==> src/rtl/cnn_window_addr_gen_if.sv <==
// Handshake/bus bundle between the window address generator and its controller/consumer.
// The master modport is the generator side; slave is the controller/MAC side.
interface cnn_window_addr_gen_if #(
  parameter int addr_width_p = 16
);
  logic                    start_i;
  logic [addr_width_p-1:0] base_i;
  logic                    ready_i;
  logic                    valid_o;
  logic [addr_width_p-1:0] addr_o;
  logic                    pad_o;
  logic                    last_o;
  logic                    done_o;
  logic                    busy_o;

  modport master (
    input  start_i, base_i, ready_i,
    output valid_o, addr_o, pad_o, last_o, done_o, busy_o
  );

  modport slave (
    output start_i, base_i, ready_i,
    input  valid_o, addr_o, pad_o, last_o, done_o, busy_o
  );
endinterface

==> src/rtl/cnn_window_addr_gen.sv <==
// Sliding-window feature-map address generator: walks (out row, out col, k row, k col).
// Optional "same" zero padding is enabled with macro CNN_WINDOW_ADDR_GEN_PAD_EN.
module cnn_window_addr_gen #(
  parameter int in_w_p       = 4,
  parameter int in_h_p       = 4,
  parameter int k_p          = 3,
  parameter int stride_p     = 1,
  parameter int addr_width_p = 16
) (
  input  logic                  clk_i,
  input  logic                  reset_i,
  cnn_window_addr_gen_if.master bus
);

  function automatic int cw(input int n);
    return (n <= 1) ? 1 : $clog2(n);
  endfunction

`ifdef CNN_WINDOW_ADDR_GEN_PAD_EN
  localparam int PAD = (k_p - 1) / 2;
`else
  localparam int PAD = 0;
`endif
  localparam int OUT_W = (in_w_p + 2 * PAD - k_p) / stride_p + 1;
  localparam int OUT_H = (in_h_p + 2 * PAD - k_p) / stride_p + 1;
  localparam int KW    = cw(k_p);
  localparam int OCW   = cw(OUT_W);
  localparam int ORW   = cw(OUT_H);
  localparam int AW    = addr_width_p + 2;

  localparam logic [KW-1:0]  K_MAX  = KW'(k_p - 1);
  localparam logic [OCW-1:0] OC_MAX = OCW'(OUT_W - 1);
  localparam logic [ORW-1:0] OR_MAX = ORW'(OUT_H - 1);

  localparam logic signed [AW-1:0] STRIDE_S = AW'(stride_p);
  localparam logic signed [AW-1:0] PAD_S    = AW'(PAD);
  localparam logic signed [AW-1:0] INW_S    = AW'(in_w_p);

  typedef enum logic [1:0] {IDLE, RUN, DONE} state_t;

  state_t                  state_reg, state_next;
  logic [KW-1:0]           kc_reg, kc_next, kr_reg, kr_next;
  logic [OCW-1:0]          ocol_reg, ocol_next;
  logic [ORW-1:0]          orow_reg, orow_next;
  logic [addr_width_p-1:0] base_reg, base_next;

  always_ff @(posedge clk_i) begin
    if (reset_i) begin
      state_reg <= IDLE;
      kc_reg    <= '0;
      kr_reg    <= '0;
      ocol_reg  <= '0;
      orow_reg  <= '0;
      base_reg  <= '0;
    end else begin
      state_reg <= state_next;
      kc_reg    <= kc_next;
      kr_reg    <= kr_next;
      ocol_reg  <= ocol_next;
      orow_reg  <= orow_next;
      base_reg  <= base_next;
    end
  end

  // Chained counters: kc innermost; the wrap of the outermost ends the frame.
  always_comb begin
    state_next = state_reg;
    kc_next    = kc_reg;
    kr_next    = kr_reg;
    ocol_next  = ocol_reg;
    orow_next  = orow_reg;
    base_next  = base_reg;
    case (state_reg)
      IDLE: begin
        if (bus.start_i) begin
          base_next  = bus.base_i;
          kc_next    = '0;
          kr_next    = '0;
          ocol_next  = '0;
          orow_next  = '0;
          state_next = RUN;
        end
      end
      RUN: begin
        if (bus.ready_i) begin
          if (kc_reg == K_MAX) begin
            kc_next = '0;
            if (kr_reg == K_MAX) begin
              kr_next = '0;
              if (ocol_reg == OC_MAX) begin
                ocol_next = '0;
                if (orow_reg == OR_MAX) begin
                  orow_next  = '0;
                  state_next = DONE;
                end else begin
                  orow_next = orow_reg + 1'b1;
                end
              end else begin
                ocol_next = ocol_reg + 1'b1;
              end
            end else begin
              kr_next = kr_reg + 1'b1;
            end
          end else begin
            kc_next = kc_reg + 1'b1;
          end
        end
      end
      DONE:    state_next = IDLE;
      default: state_next = IDLE;
    endcase
  end

  logic                    valid;
  logic signed [AW-1:0]    row_s, col_s;
  logic [addr_width_p-1:0] addr_calc;

  assign valid = (state_reg == RUN);

  always_comb begin
    row_s     = signed'(AW'(orow_reg)) * STRIDE_S + signed'(AW'(kr_reg)) - PAD_S;
    col_s     = signed'(AW'(ocol_reg)) * STRIDE_S + signed'(AW'(kc_reg)) - PAD_S;
    addr_calc = addr_width_p'(signed'(AW'(base_reg)) + row_s * INW_S + col_s);
  end

`ifdef CNN_WINDOW_ADDR_GEN_PAD_EN
  localparam logic signed [AW-1:0] INH_S = AW'(in_h_p);
  logic oob;
  assign oob        = (row_s < 0) || (row_s >= INH_S) || (col_s < 0) || (col_s >= INW_S);
  assign bus.pad_o  = valid && oob;
  assign bus.addr_o = (valid && !oob) ? addr_calc : '0;
`else
  assign bus.pad_o  = 1'b0;
  assign bus.addr_o = valid ? addr_calc : '0;
`endif

  assign bus.valid_o = valid;
  assign bus.last_o  = valid && (kr_reg == K_MAX) && (kc_reg == K_MAX);
  assign bus.done_o  = (state_reg == DONE);
  assign bus.busy_o  = (state_reg != IDLE);

endmodule

==> src/flat_wrapper.sv <==
// flat-port wrapper written by rule: the top's interface ports become plain ports
module cnn_window_addr_gen_flat 
#(
  parameter int in_w_p       = 4,
  parameter int in_h_p       = 4,
  parameter int k_p          = 3,
  parameter int stride_p     = 1,
  parameter int addr_width_p = 16
)
  (clk_i, reset_i, bus_start_i, bus_base_i, bus_ready_i, bus_valid_o, bus_addr_o, bus_pad_o, bus_last_o, bus_done_o, bus_busy_o);
  cnn_window_addr_gen_if #(.addr_width_p(addr_width_p)) bus_i ();
  input  logic clk_i;
  input  logic reset_i;
  input wire logic [$bits(bus_i.start_i)-1:0] bus_start_i;
  input wire logic [$bits(bus_i.base_i)-1:0] bus_base_i;
  input wire logic [$bits(bus_i.ready_i)-1:0] bus_ready_i;
  output wire logic [$bits(bus_i.valid_o)-1:0] bus_valid_o;
  output wire logic [$bits(bus_i.addr_o)-1:0] bus_addr_o;
  output wire logic [$bits(bus_i.pad_o)-1:0] bus_pad_o;
  output wire logic [$bits(bus_i.last_o)-1:0] bus_last_o;
  output wire logic [$bits(bus_i.done_o)-1:0] bus_done_o;
  output wire logic [$bits(bus_i.busy_o)-1:0] bus_busy_o;
  assign bus_i.start_i = bus_start_i;
  assign bus_i.base_i = bus_base_i;
  assign bus_i.ready_i = bus_ready_i;
  assign bus_valid_o = bus_i.valid_o;
  assign bus_addr_o = bus_i.addr_o;
  assign bus_pad_o = bus_i.pad_o;
  assign bus_last_o = bus_i.last_o;
  assign bus_done_o = bus_i.done_o;
  assign bus_busy_o = bus_i.busy_o;
  cnn_window_addr_gen #(.in_w_p(in_w_p), .in_h_p(in_h_p), .k_p(k_p), .stride_p(stride_p), .addr_width_p(addr_width_p)) u_core (.clk_i(clk_i), .reset_i(reset_i), .bus(bus_i));
endmodule
==> config.mk <==
export PLATFORM = asap7
export DESIGN_NAME = cnn_window_addr_gen_flat
export DESIGN_NICKNAME = d
export VERILOG_FILES = /design/src/rtl/cnn_window_addr_gen_if.sv /design/src/rtl/cnn_window_addr_gen.sv /design/src/flat_wrapper.sv
export SDC_FILE = /design/constraint.sdc
export NUM_CORES = 1
export LEC_CHECK = 0
export ABC_CLOCK_PERIOD_IN_PS = 520
export BUFFER_PORTS_ARGS = -buffer_cell BUFx3_ASAP7_75t_R
export CAP_MARGIN = 20
export CORE_UTILIZATION = 58
export CORNER = TC
export CTS_BUF_LIST = BUFx8_ASAP7_75t_R
export DETAILED_ROUTE_END_ITERATION = 8
export PLACE_DENSITY_LB_ADDON = 0.1
export SLEW_MARGIN = 25
export SYNTH_ARGS = -nofsm -noshare
export SYNTH_HDL_FRONTEND = slang
export SYNTH_SLANG_ARGS = --single-unit
==> constraint.sdc <==
# times in ps, capacitances in fF
create_clock -name clk_i -period 520 [get_ports clk_i]
set_input_delay 52 -clock clk_i [delete_from_list [all_inputs] [get_ports clk_i]]
set_output_delay 52 -clock clk_i [all_outputs]
set_load 5 [all_outputs]
==> results of run 1 <==
worst max-delay path, cell delays in order, from the launching register on:
cell and delay [ps]:
DFFHQNx1_ASAP7_75t_R 58, XNOR2x2_ASAP7_75t_R 42, FAx1_ASAP7_75t_R 50, BUFx3_ASAP7_75t_R 27, INVx1_ASAP7_75t_R 14, FAx1_ASAP7_75t_R 28
MAJx2_ASAP7_75t_R 35, AO32x1_ASAP7_75t_R 39, AOI21x1_ASAP7_75t_R 33, OAI21x1_ASAP7_75t_R 14, OA211x2_ASAP7_75t_R 37, BUFx3_ASAP7_75t_R 25
metrics by stage:
step	utilization	setup slack (ps)	instance area [um^2]
after floorplan	-	21.86	29.09
after global placement	0.6908	16.82	32.73
after detailed placement	0.6908	7.598	32.73
after CTS	0.7126	0.6907	33.77
after global routing	0.7185	3.876	34.04
final	0.7185	18.57	34.04
final timing paths:
check	end	slack, ps	depth (start not counted)
hold / removal	u_core.kr_reg[1]	18	2
setup / recovery	bus_addr_o[11]	19	11
hold reg to reg	u_core.base_reg[2]	94	2
setup reg to reg	u_core.base_reg[8]	213	4
logic make-up after synthesis:
group,synth area share
adder cells (fa/ha/maj),0.03058
other,0.001504
flip-flops,0.2406
XOR/XNOR,0.07168
AO/OA/AOI/OAI,0.2797
AND/OR/NAND/NOR,0.2852
buffers and inverters,0.09073
power groups by stage:
stage | Clock [W] | Combinational (W) | Sequential [W]
floorplan | 0 | 0.0000482 | 0.0000679
global placement | 0 | 0.0000554 | 0.0000706
detailed placement | 0 | 0.0000556 | 0.0000707
CTS | 0.0000382 | 0.0000575 | 0.0000689
global route | 0.0000395 | 0.0000598 | 0.0000692
finish | 0.0000379 | 0.0000575 | 0.0000690
what timing repair did:
action	CTS	global route
hold buffers	0	0
pin swaps	1	4
gates resized for setup	0	1
setup buffers	5	3
endpoints found under the setup margin	4	3
cloned	0	0
layer usage:
metal | GRT usage | wire length, um
M2 | 0.2129 | 227
M3 | 0.1696 | 273
M4 | 0.02275 | 49
M5 | 0.02327 | 19
M6 | 0 | 0
M7 | 0 | 0
cell type report:
| type | count | area [um^2] | share of cell area |
|---|---|---|---|
| clock inverter | 1 | 0.07290 | 0.002141 |
| tie | 1 | 0.04374 | 0.001285 |
| sequential | 24 | 6.998 | 0.2056 |
| multi-input combinational | 174 | 19.42 | 0.5705 |
| tap | 50 | 1.458 | 0.04283 |
| timing repair buffer | 52 | 4.549 | 0.1336 |
| clock buffer | 3 | 0.5249 | 0.01542 |
| inverter | 21 | 0.9769 | 0.02869 |
synth_stat cells, types with 4 or more instances:
master	number
DFFHQNx1_ASAP7_75t_R	24
OA211x2_ASAP7_75t_R	22
INVx1_ASAP7_75t_R	20
NAND2x1_ASAP7_75t_R	17
AO21x1_ASAP7_75t_R	14
NOR2x1_ASAP7_75t_R	13
AND3x1_ASAP7_75t_R	12
OAI21x1_ASAP7_75t_R	12
AND2x2_ASAP7_75t_R	9
OR3x1_ASAP7_75t_R	9
OR4x1_ASAP7_75t_R	9
BUFx2_ASAP7_75t_R	8
OA21x2_ASAP7_75t_R	8
XNOR2x2_ASAP7_75t_R	8
AOI21x1_ASAP7_75t_R	6
BUFx6f_ASAP7_75t_R	5
XOR2x2_ASAP7_75t_R	5
AND4x1_ASAP7_75t_R	4
BUFx3_ASAP7_75t_R	4
==> results.ini, run 1 <==
[outcome]
outcome = finished, final reports clean

[power]
power-per-cell-area_nw_per_um2 = 4829
internal-power_w = 0.0001096
peakVddDrop_mv = 1.747
power.switching_w = 0.00005480
p_leak_nw = 32.25
seq_power_share = 0.420
power.share.combinational = 0.350
fin_total_pwr_w = 0.0001644
power.share.clock = 0.231
power.switching_fraction = 0.3333

[clocking]
numCtsBuffers = 3
cts.htree.levels = 1
cts.path.max_buffers = 2
path_clk_slew_ps = 17
clkLatencyLatePin_ps = 45
numClockSinks = 24
cts_root_buffer = BUFx8_ASAP7_75t_R
cts_tree = built

[logic_synthesis]
synth-seq-cells = 24
netlist.area_leader.share = 0.2406
synth.area.top_cells = DFFHQNx1_ASAP7_75t_R, OA211x2_ASAP7_75t_R, NAND2x1_ASAP7_75t_R, OAI21x1_ASAP7_75t_R, XNOR2x2_ASAP7_75t_R
syn-instance-count = 237
synthDominantAreaCellType = DFFHQNx1_ASAP7_75t_R
synthArstFlopShare = 0
synth_ff_type = DFFHQNx1_ASAP7_75t_R
yosysSeqAreaShare = 0.2406
post_synth_instance_area_um2 = 29.09
netlist-cell-type-count = 39
yosys_warnings = 1
syn_avg_cell_area_um2 = 0.1227
mappedNetlistNets = 260

[die]
dieWidth_um = 9.081
num_rows = 25
core_region_area_um2 = 47.39
die_height_um = 9.081
die_area_um2 = 82.46
floorplan.io_pins = 41
initial_utilization = 0.6138

[place]
place.detailed.hpwl_um = 443.9
routabilityCongestion = 0.5339
placed_cells = 314
numPortBuffers = 39

[timing]
timing.slew.headroom = 0.4276
timing.final.setup_violations = 0
worst_pin_slew_ps = 183.2
final.min_clock_period_ps = 501.4
setup_skew_ps = 1.521
hold_ws_ps = 18.26
period_share = 0.9643
hold_viol = 0
timing.setup.tns_ps = 0
setup_repair_after_global_routing_missed_its_margin = no
final_max_slew_viol_count = 0
timing.fmax_ghz = 1.994

[job]
timing.max_cap.violations = 0

[setup_path]
arrival_ps = 449
crit_type = reg -> out
path_max_fanout = 6
setup.worst_path.end_class = output pin
regToRegStartpoint = u_core.state_reg[1]
critical_path.startpoint = u_core.kr_reg[0]
timing.critical_path.required_ps = 468
timing.critical_path.from_type = flip-flop

[grt]
grt_first_pass_wirelength_um = 922
grt_use_total = 0.08841
grt_start_max_net_pins = 25
grt_pass1_vias = 2063
grt_remaining_overflow = 0

[final_layout]
areaGrowthSynthToFinish_pct = 17.04
final_layout_size_suffix_gt1_frac = 0.4457
flip_flop_count_of_the_largest_register_all_copies_and_words_added = 16
stdcell_count = 326
filler_cell_count = 297
num-nets-final = 300
antenna_cells = 0
most-common-layout-cells = BUFx3_ASAP7_75t_R, DFFHQNx1_ASAP7_75t_R, OA211x2_ASAP7_75t_R
final_common_cell = BUFx3_ASAP7_75t_R

[routing]
drtAntennaViolNets = 0
dr_total_vias = 2303
drt-initial-drc-count = 64
viasPerCell = 7.064
detailedRoute.firstPassIterationCount = 3
route.detailed.drc = 0
route.final.wire_length_um = 569
drt-wirelength-per-cell_um = 1.745

[hold_path]
hold_path.startpoint = reset_i
hold_class = in -> reg

Power figures use the tool's default switching activity.
==> run 2: changes to the inputs <==
--- a/config.mk
+++ b/config.mk
@@ -10,5 +10,4 @@
 export CAP_MARGIN = 20
-export CORE_UTILIZATION = 58
+export CORE_UTILIZATION = 57
 export CORNER = TC
-export CTS_BUF_LIST = BUFx8_ASAP7_75t_R
 export DETAILED_ROUTE_END_ITERATION = 8
--- a/constraint.sdc
+++ b/constraint.sdc
@@ -4,2 +4,2 @@
 set_output_delay 52 -clock clk_i [all_outputs]
-set_load 5 [all_outputs]
+set_load 10 [all_outputs]
==> run 2 against run 1 <==
Compared with the run above: critical path depth stayed put; wire length up 0.53%; count of clock-buffer cells in the layout is 1 higher; critical endpoint is now bus_addr_o[15]; largest cell class unchanged.
==> results.ini, run 2 (synthesis results as in run 1) <==
[routing]
route.final.wire_length_um = 572  ; was 569 um
m4_wire_length_um = 64  ; was 49 um
detailedRoute.firstPassIterationCount = 4  ; was 3
drt-wirelength-per-cell_um = 1.744  ; was 1.745 um
wl_m2_um = 213  ; was 227 um
viasPerCell = 7.058  ; was 7.064
dr_total_vias = 2315  ; was 2303
m3RoutedLength_um = 274  ; was 273 um
drtAntennaViolNets = 0  ; unchanged
drt-initial-drc-count = 80  ; was 64
route.detailed.drc = 0  ; unchanged

[power]
fin_total_pwr_w = 0.0001595  ; was 0.0001644 W
p_leak_nw = 32.51  ; was 32.25 nW
power-per-cell-area_nw_per_um2 = 4678  ; was 4829 nW/um^2
peakVddDrop_mv = 1.416  ; was 1.747 mV

[grt]
grt_first_pass_wirelength_um = 946  ; was 922 um
grt_pass1_vias = 2104  ; was 2063
grt_start_max_net_pins = 25  ; unchanged
grt_remaining_overflow = 0  ; unchanged
grt_use_total = 0.08524  ; was 0.08841

[clocking]
cts_tree = built  ; unchanged
path_clk_slew_ps = 41  ; was 17 ps
cts.path.max_buffers = 2  ; unchanged
ctsHoldBuffers = 0  ; unchanged
cts_root_buffer = BUFx2_ASAP7_75t_R  ; was BUFx8_ASAP7_75t_R
cts.htree.levels = 1  ; unchanged
numClockSinks = 24  ; unchanged
numCtsBuffers = 3  ; unchanged
clkLatencyLatePin_ps = 50  ; was 45 ps

[timing]
hold_viol = 0  ; unchanged
timing.setup.tns_ps = 0  ; unchanged
timing.slew.headroom = 0.4382  ; was 0.4276
final_max_slew_viol_count = 0  ; unchanged
timing.final.setup_violations = 0  ; unchanged
worst_pin_slew_ps = 179.8  ; was 183.2 ps
setup_skew_ps = 4.608  ; was 1.521 ps
timing.fmax_ghz = 1.993  ; was 1.994 GHz
worst_slack_ps = 18.35  ; was 18.57 ps
period_share = 0.9647  ; was 0.9643
setup_repair_after_global_routing_missed_its_margin = no  ; unchanged
final.min_clock_period_ps = 501.6  ; was 501.4 ps

[setup_path]
timing.critical_path.required_ps = 468  ; about the same
setup.worst_path.end_class = output pin  ; unchanged
path_max_fanout = 5  ; was 6
crit_type = reg -> out  ; unchanged
arrival_ps = 450  ; was 449 ps
timing.critical_path.from_type = flip-flop  ; unchanged

[hold_path]
hold_class = in -> reg  ; unchanged

[final_layout]
filler_cell_count = 262  ; was 297
final_layout_size_suffix_gt1_frac = 0.4493  ; was 0.4457
multi_input_comb_area_um2 = 19.44  ; was 19.42 um^2
stdcell_count = 328  ; was 326
areaGrowthSynthToFinish_pct = 17.19  ; was 17.04%
antenna_cells = 0  ; unchanged
register_area_um2 = 6.998  ; unchanged
final_core_util = 0.6864  ; was 0.7185
num-nets-final = 300  ; unchanged
final_common_cell = BUFx3_ASAP7_75t_R  ; unchanged
most-common-layout-cells = BUFx3_ASAP7_75t_R, DFFHQNx1_ASAP7_75t_R, OA211x2_ASAP7_75t_R  ; unchanged
flip_flop_count_of_the_largest_register_all_copies_and_words_added = 16  ; unchanged

[die]
dieWidth_um = 9.143  ; was 9.081 um
num_rows = 26  ; was 25
core_region_area_um2 = 49.66  ; was 47.39 um^2
initial_utilization = 0.5857  ; was 0.6138
die_height_um = 9.143  ; was 9.081 um
floorplan.io_pins = 41  ; unchanged
die_area_um2 = 83.59  ; was 82.46 um^2

[job]
timing.max_cap.violations = 0  ; unchanged

[place]
routabilityCongestion = 0.5410  ; was 0.5339
place_worst_setup_slack_ps = 18.23  ; was 7.598 ps
place.detailed.hpwl_um = 455.3  ; was 443.9 um
numPortBuffers = 39  ; unchanged
placed_cells = 317  ; was 314

[outcome]
outcome = finished, final reports clean  ; unchanged

-- run 2: worst max-delay path, cell delays in order (launching register included) --
cell	delay, ps
DFFHQNx1_ASAP7_75t_R	61
OR3x2_ASAP7_75t_R	44
FAx1_ASAP7_75t_R	56
INVx1_ASAP7_75t_R	24
FAx1_ASAP7_75t_R	28
MAJx2_ASAP7_75t_R	34
AO32x1_ASAP7_75t_R	39
AOI21x1_ASAP7_75t_R	32
BUFx6f_ASAP7_75t_R	26
OAI21x1_ASAP7_75t_R	9
NAND2x1_ASAP7_75t_R	14
BUFx3_ASAP7_75t_R	31
-- run 2: stage by stage --
step / hold WS, ps / cell area, um^2
2_1_floorplan: 46.71 / 29.09
5_1_grt: 5.805 / 34.09
3_5_place_dp: 68.11 / 32.88
6_report: 6.560 / 34.09
3_3_place_gp: 67.82 / 32.88
4_1_cts: 6.788 / 33.75
-- run 2: worst paths after layout --
kind	start	endpoint	slack, ps	cells past startpoint
worst max-delay path	u_core.kc_reg[1]	bus_addr_o[15]	18	11
worst max register to register	u_core.state_reg[1]	u_core.base_reg[15]	212	3
worst min-delay path	reset_i	u_core.kr_reg[1]	7	2
worst min register to register	u_core.base_reg[11]	u_core.base_reg[11]	90	2
-- run 2: cell type report --
type,instances,area share
tie cells,1,0.001283
multi-input cells,174,0.5701
repair buffers,52,0.1403
inverters,21,0.02866
clock buffers,4,0.009837
well taps,52,0.04448
flip-flops and latches,24,0.2053
-- run 2: power by group --
| group | total, W | switching (W) | internal (W) | leakage [nW] |
|---|---|---|---|---|
| registers | 0.0000684 | 0.00000740 | 0.0000610 | 5.39 |
| logic | 0.0000649 | 0.0000362 | 0.0000287 | 26.8 |
| clock network | 0.0000261 | 0.0000166 | 0.00000948 | 0.341 |
-- run 2: timing repair --
| action | CTS | global route |
|---|---|---|
| setup buffers | 6 | 2 |
| setup endpoints to repair | 9 | 6 |
| pin swaps | 3 | 7 |
| hold endpoints to repair | 0 | 0 |
| gates resized for setup | 1 | 7 |
-- run 2: metal layers --
metal,up-vias,part of all wire,track usage
M1,913,-,-
M2,1208,0.37,0.1973
M3,166,0.48,0.1619
M4,28,0.11,0.02730
M5,0,0.033,0.02703
M6,0,0,0
M7,-,0,0
==> run 3: changes to the inputs <==
Settings changed: PLACE_DENSITY from default to 0.91, PLACE_DENSITY_LB_ADDON 0.1 to default.
==> run 3 against run 2 <==
Compared with the run above: first-iteration DRC count down 55%; die area unchanged; combinational power about the same; final cell count up 1.2%; register-to-register slack better by 4 ps; wire length down 3.1%; critical path depth unchanged; via count up 2.5%; flip-flop and latch count unchanged; count of clock-buffer cells in the layout unchanged; highest routed layer unchanged; clock power about the same; setup slack worse by 0.58 ps.
==> results.ini, run 3 (synthesis results as in run 1) <==
[outcome]
outcome = finished, final reports clean  ; unchanged

[routing]
m4_wire_length_um = 58  ; was 64 um
viasPerCell = 7.148  ; was 7.058
m3RoutedLength_um = 269  ; was 274 um
drt-initial-drc-count = 36  ; was 80
route.final.wire_length_um = 554  ; was 572 um
detailedRoute.firstPassIterationCount = 2  ; was 4
drtAntennaViolNets = 0  ; unchanged
drt-wirelength-per-cell_um = 1.669  ; was 1.744 um
dr_total_vias = 2373  ; was 2315
route.detailed.drc = 0  ; unchanged
wl_m2_um = 205  ; was 213 um

[place]
place_worst_setup_slack_ps = 18.56  ; was 18.23 ps
numPortBuffers = 39  ; unchanged
placed_cells = 317  ; unchanged
place.detailed.hpwl_um = 442.1  ; was 455.3 um
routabilityCongestion = 0.5189  ; was 0.5410
placement.cell_area_um2 = 32.88  ; unchanged

[power]
peakVddDrop_mv = 1.330  ; was 1.416 mV
fin_total_pwr_w = 0.0001589  ; was 0.0001595 W
p_leak_nw = 32.77  ; was 32.51 nW
power-per-cell-area_nw_per_um2 = 4637  ; was 4678 nW/um^2

[grt]
grt_start_max_net_pins = 25  ; unchanged
grt_first_pass_wirelength_um = 926  ; was 946 um
grt_pass1_vias = 2082  ; was 2104
grt_remaining_overflow = 0  ; unchanged
grt_use_total = 0.08239  ; was 0.08524

[die]
floorplan.io_pins = 41  ; unchanged
initial_utilization = 0.5857  ; unchanged
die_height_um = 9.143  ; unchanged
die_area_um2 = 83.59  ; unchanged
dieWidth_um = 9.143  ; unchanged
core_region_area_um2 = 49.66  ; unchanged
num_rows = 26  ; unchanged

[setup_path]
timing.critical_path.required_ps = 468  ; about the same
path_max_fanout = 8  ; was 5
arrival_ps = 450  ; about the same
setup.worst_path.end_class = output pin  ; unchanged
timing.critical_path.from_type = flip-flop  ; unchanged
crit_type = reg -> out  ; unchanged

[timing]
timing.slew.headroom = 0.4377  ; was 0.4382
hold_viol = 0  ; unchanged
final_max_slew_viol_count = 0  ; unchanged
final.min_clock_period_ps = 502.2  ; was 501.6 ps
setup_skew_ps = 4.166  ; was 4.608 ps
timing.fmax_ghz = 1.991  ; was 1.993 GHz
period_share = 0.9658  ; was 0.9647
worst_pin_slew_ps = 180.0  ; was 179.8 ps
timing.final.setup_violations = 0  ; unchanged
timing.setup.tns_ps = 0  ; unchanged
worst_slack_ps = 17.77  ; was 18.35 ps

[final_layout]
most-common-layout-cells = BUFx3_ASAP7_75t_R, DFFHQNx1_ASAP7_75t_R, OA211x2_ASAP7_75t_R  ; unchanged
filler_cell_count = 243  ; was 262
multi_input_comb_area_um2 = 19.42  ; was 19.44 um^2
final_common_cell = BUFx3_ASAP7_75t_R  ; unchanged
flip_flop_count_of_the_largest_register_all_copies_and_words_added = 16  ; unchanged
num-nets-final = 304  ; was 300
final_area_um2 = 34.28  ; was 34.09 um^2
final_layout_size_suffix_gt1_frac = 0.4536  ; was 0.4493
register_area_um2 = 6.998  ; unchanged
antenna_cells = 0  ; unchanged
stdcell_count = 332  ; was 328
areaGrowthSynthToFinish_pct = 17.85  ; was 17.19%

[hold_path]
hold_class = in -> reg  ; unchanged

[clocking]
cts.path.max_buffers = 2  ; unchanged
ctsHoldBuffers = 0  ; unchanged
clkLatencyLatePin_ps = 49  ; was 50 ps
cts_root_buffer = BUFx2_ASAP7_75t_R  ; unchanged
path_clk_slew_ps = 40  ; was 41 ps
numCtsBuffers = 3  ; unchanged
numClockSinks = 24  ; unchanged
cts_tree = built  ; unchanged
cts.htree.levels = 1  ; unchanged

[job]
timing.max_cap.violations = 0  ; unchanged

run 3: critical path: stages, from the launching register on:
cell and delay [ps]:
DFFHQNx1_ASAP7_75t_R 63, BUFx3_ASAP7_75t_R 32, NOR2x1_ASAP7_75t_R 17, INVx1_ASAP7_75t_R 14, FAx1_ASAP7_75t_R 57, BUFx3_ASAP7_75t_R 30, XOR2x2_ASAP7_75t_R 36, AND4x1_ASAP7_75t_R 40
OA31x2_ASAP7_75t_R 31, OA211x2_ASAP7_75t_R 26, OA21x2_ASAP7_75t_R 21, BUFx3_ASAP7_75t_R 30
run 3: timing repair:
action,4_1_cts,5_1_grt
endpoints found under the setup margin,9,3
resized for setup,1,3
pin swaps,2,6
setup buffers,7,4
gates cloned,0,0
run 3: where the power goes:
group	internal [W]	total [W]	switching [W]
clock network	0.00000948	0.0000259	0.0000165
registers	0.0000610	0.0000684	0.00000740
logic	0.0000284	0.0000646	0.0000362
total	0.0000988	0.000159	0.0000601
run 3: path summary, 6_finish.rpt:
| check | startpoint | to | slack [ps] | cells past startpoint |
|---|---|---|---|---|
| setup / recovery | u_core.kr_reg[0] | bus_addr_o[7] | 18 | 11 |
| hold / removal | reset_i | u_core.orow_reg | 7 | 2 |
| setup reg to reg | u_core.state_reg[1] | u_core.base_reg[12] | 216 | 3 |
| hold reg to reg | u_core.state_reg[1] | u_core.state_reg[1] | 90 | 1 |
run 3: cell type report:
class | instances | area share
Tie cell | 1 | 0.001276
Tap cell | 52 | 0.04424
Inverter | 21 | 0.02850
Clock buffer | 4 | 0.009783
Multi-Input combinational cell | 174 | 0.5666
Sequential cell | 24 | 0.2042
Timing Repair Buffer | 56 | 0.1455
run 3: per-stage QoR:
stage                     hold slack [ps]  utilization
after floorplan                     46.71            -
after global placement              67.99       0.6621
after detailed placement            68.05       0.6621
after CTS                           6.661       0.6814
after global routing                6.863       0.6903
final                               7.047       0.6903
run 3: layer usage:
metal,GRT usage,share of wire,up-vias
M6,0,0,0
M1,-,-,921
M5,0.03003,0.038,0
M4,0.02059,0.10,26
M3,0.1608,0.49,169
M2,0.1876,0.37,1257
M7,0,0,-
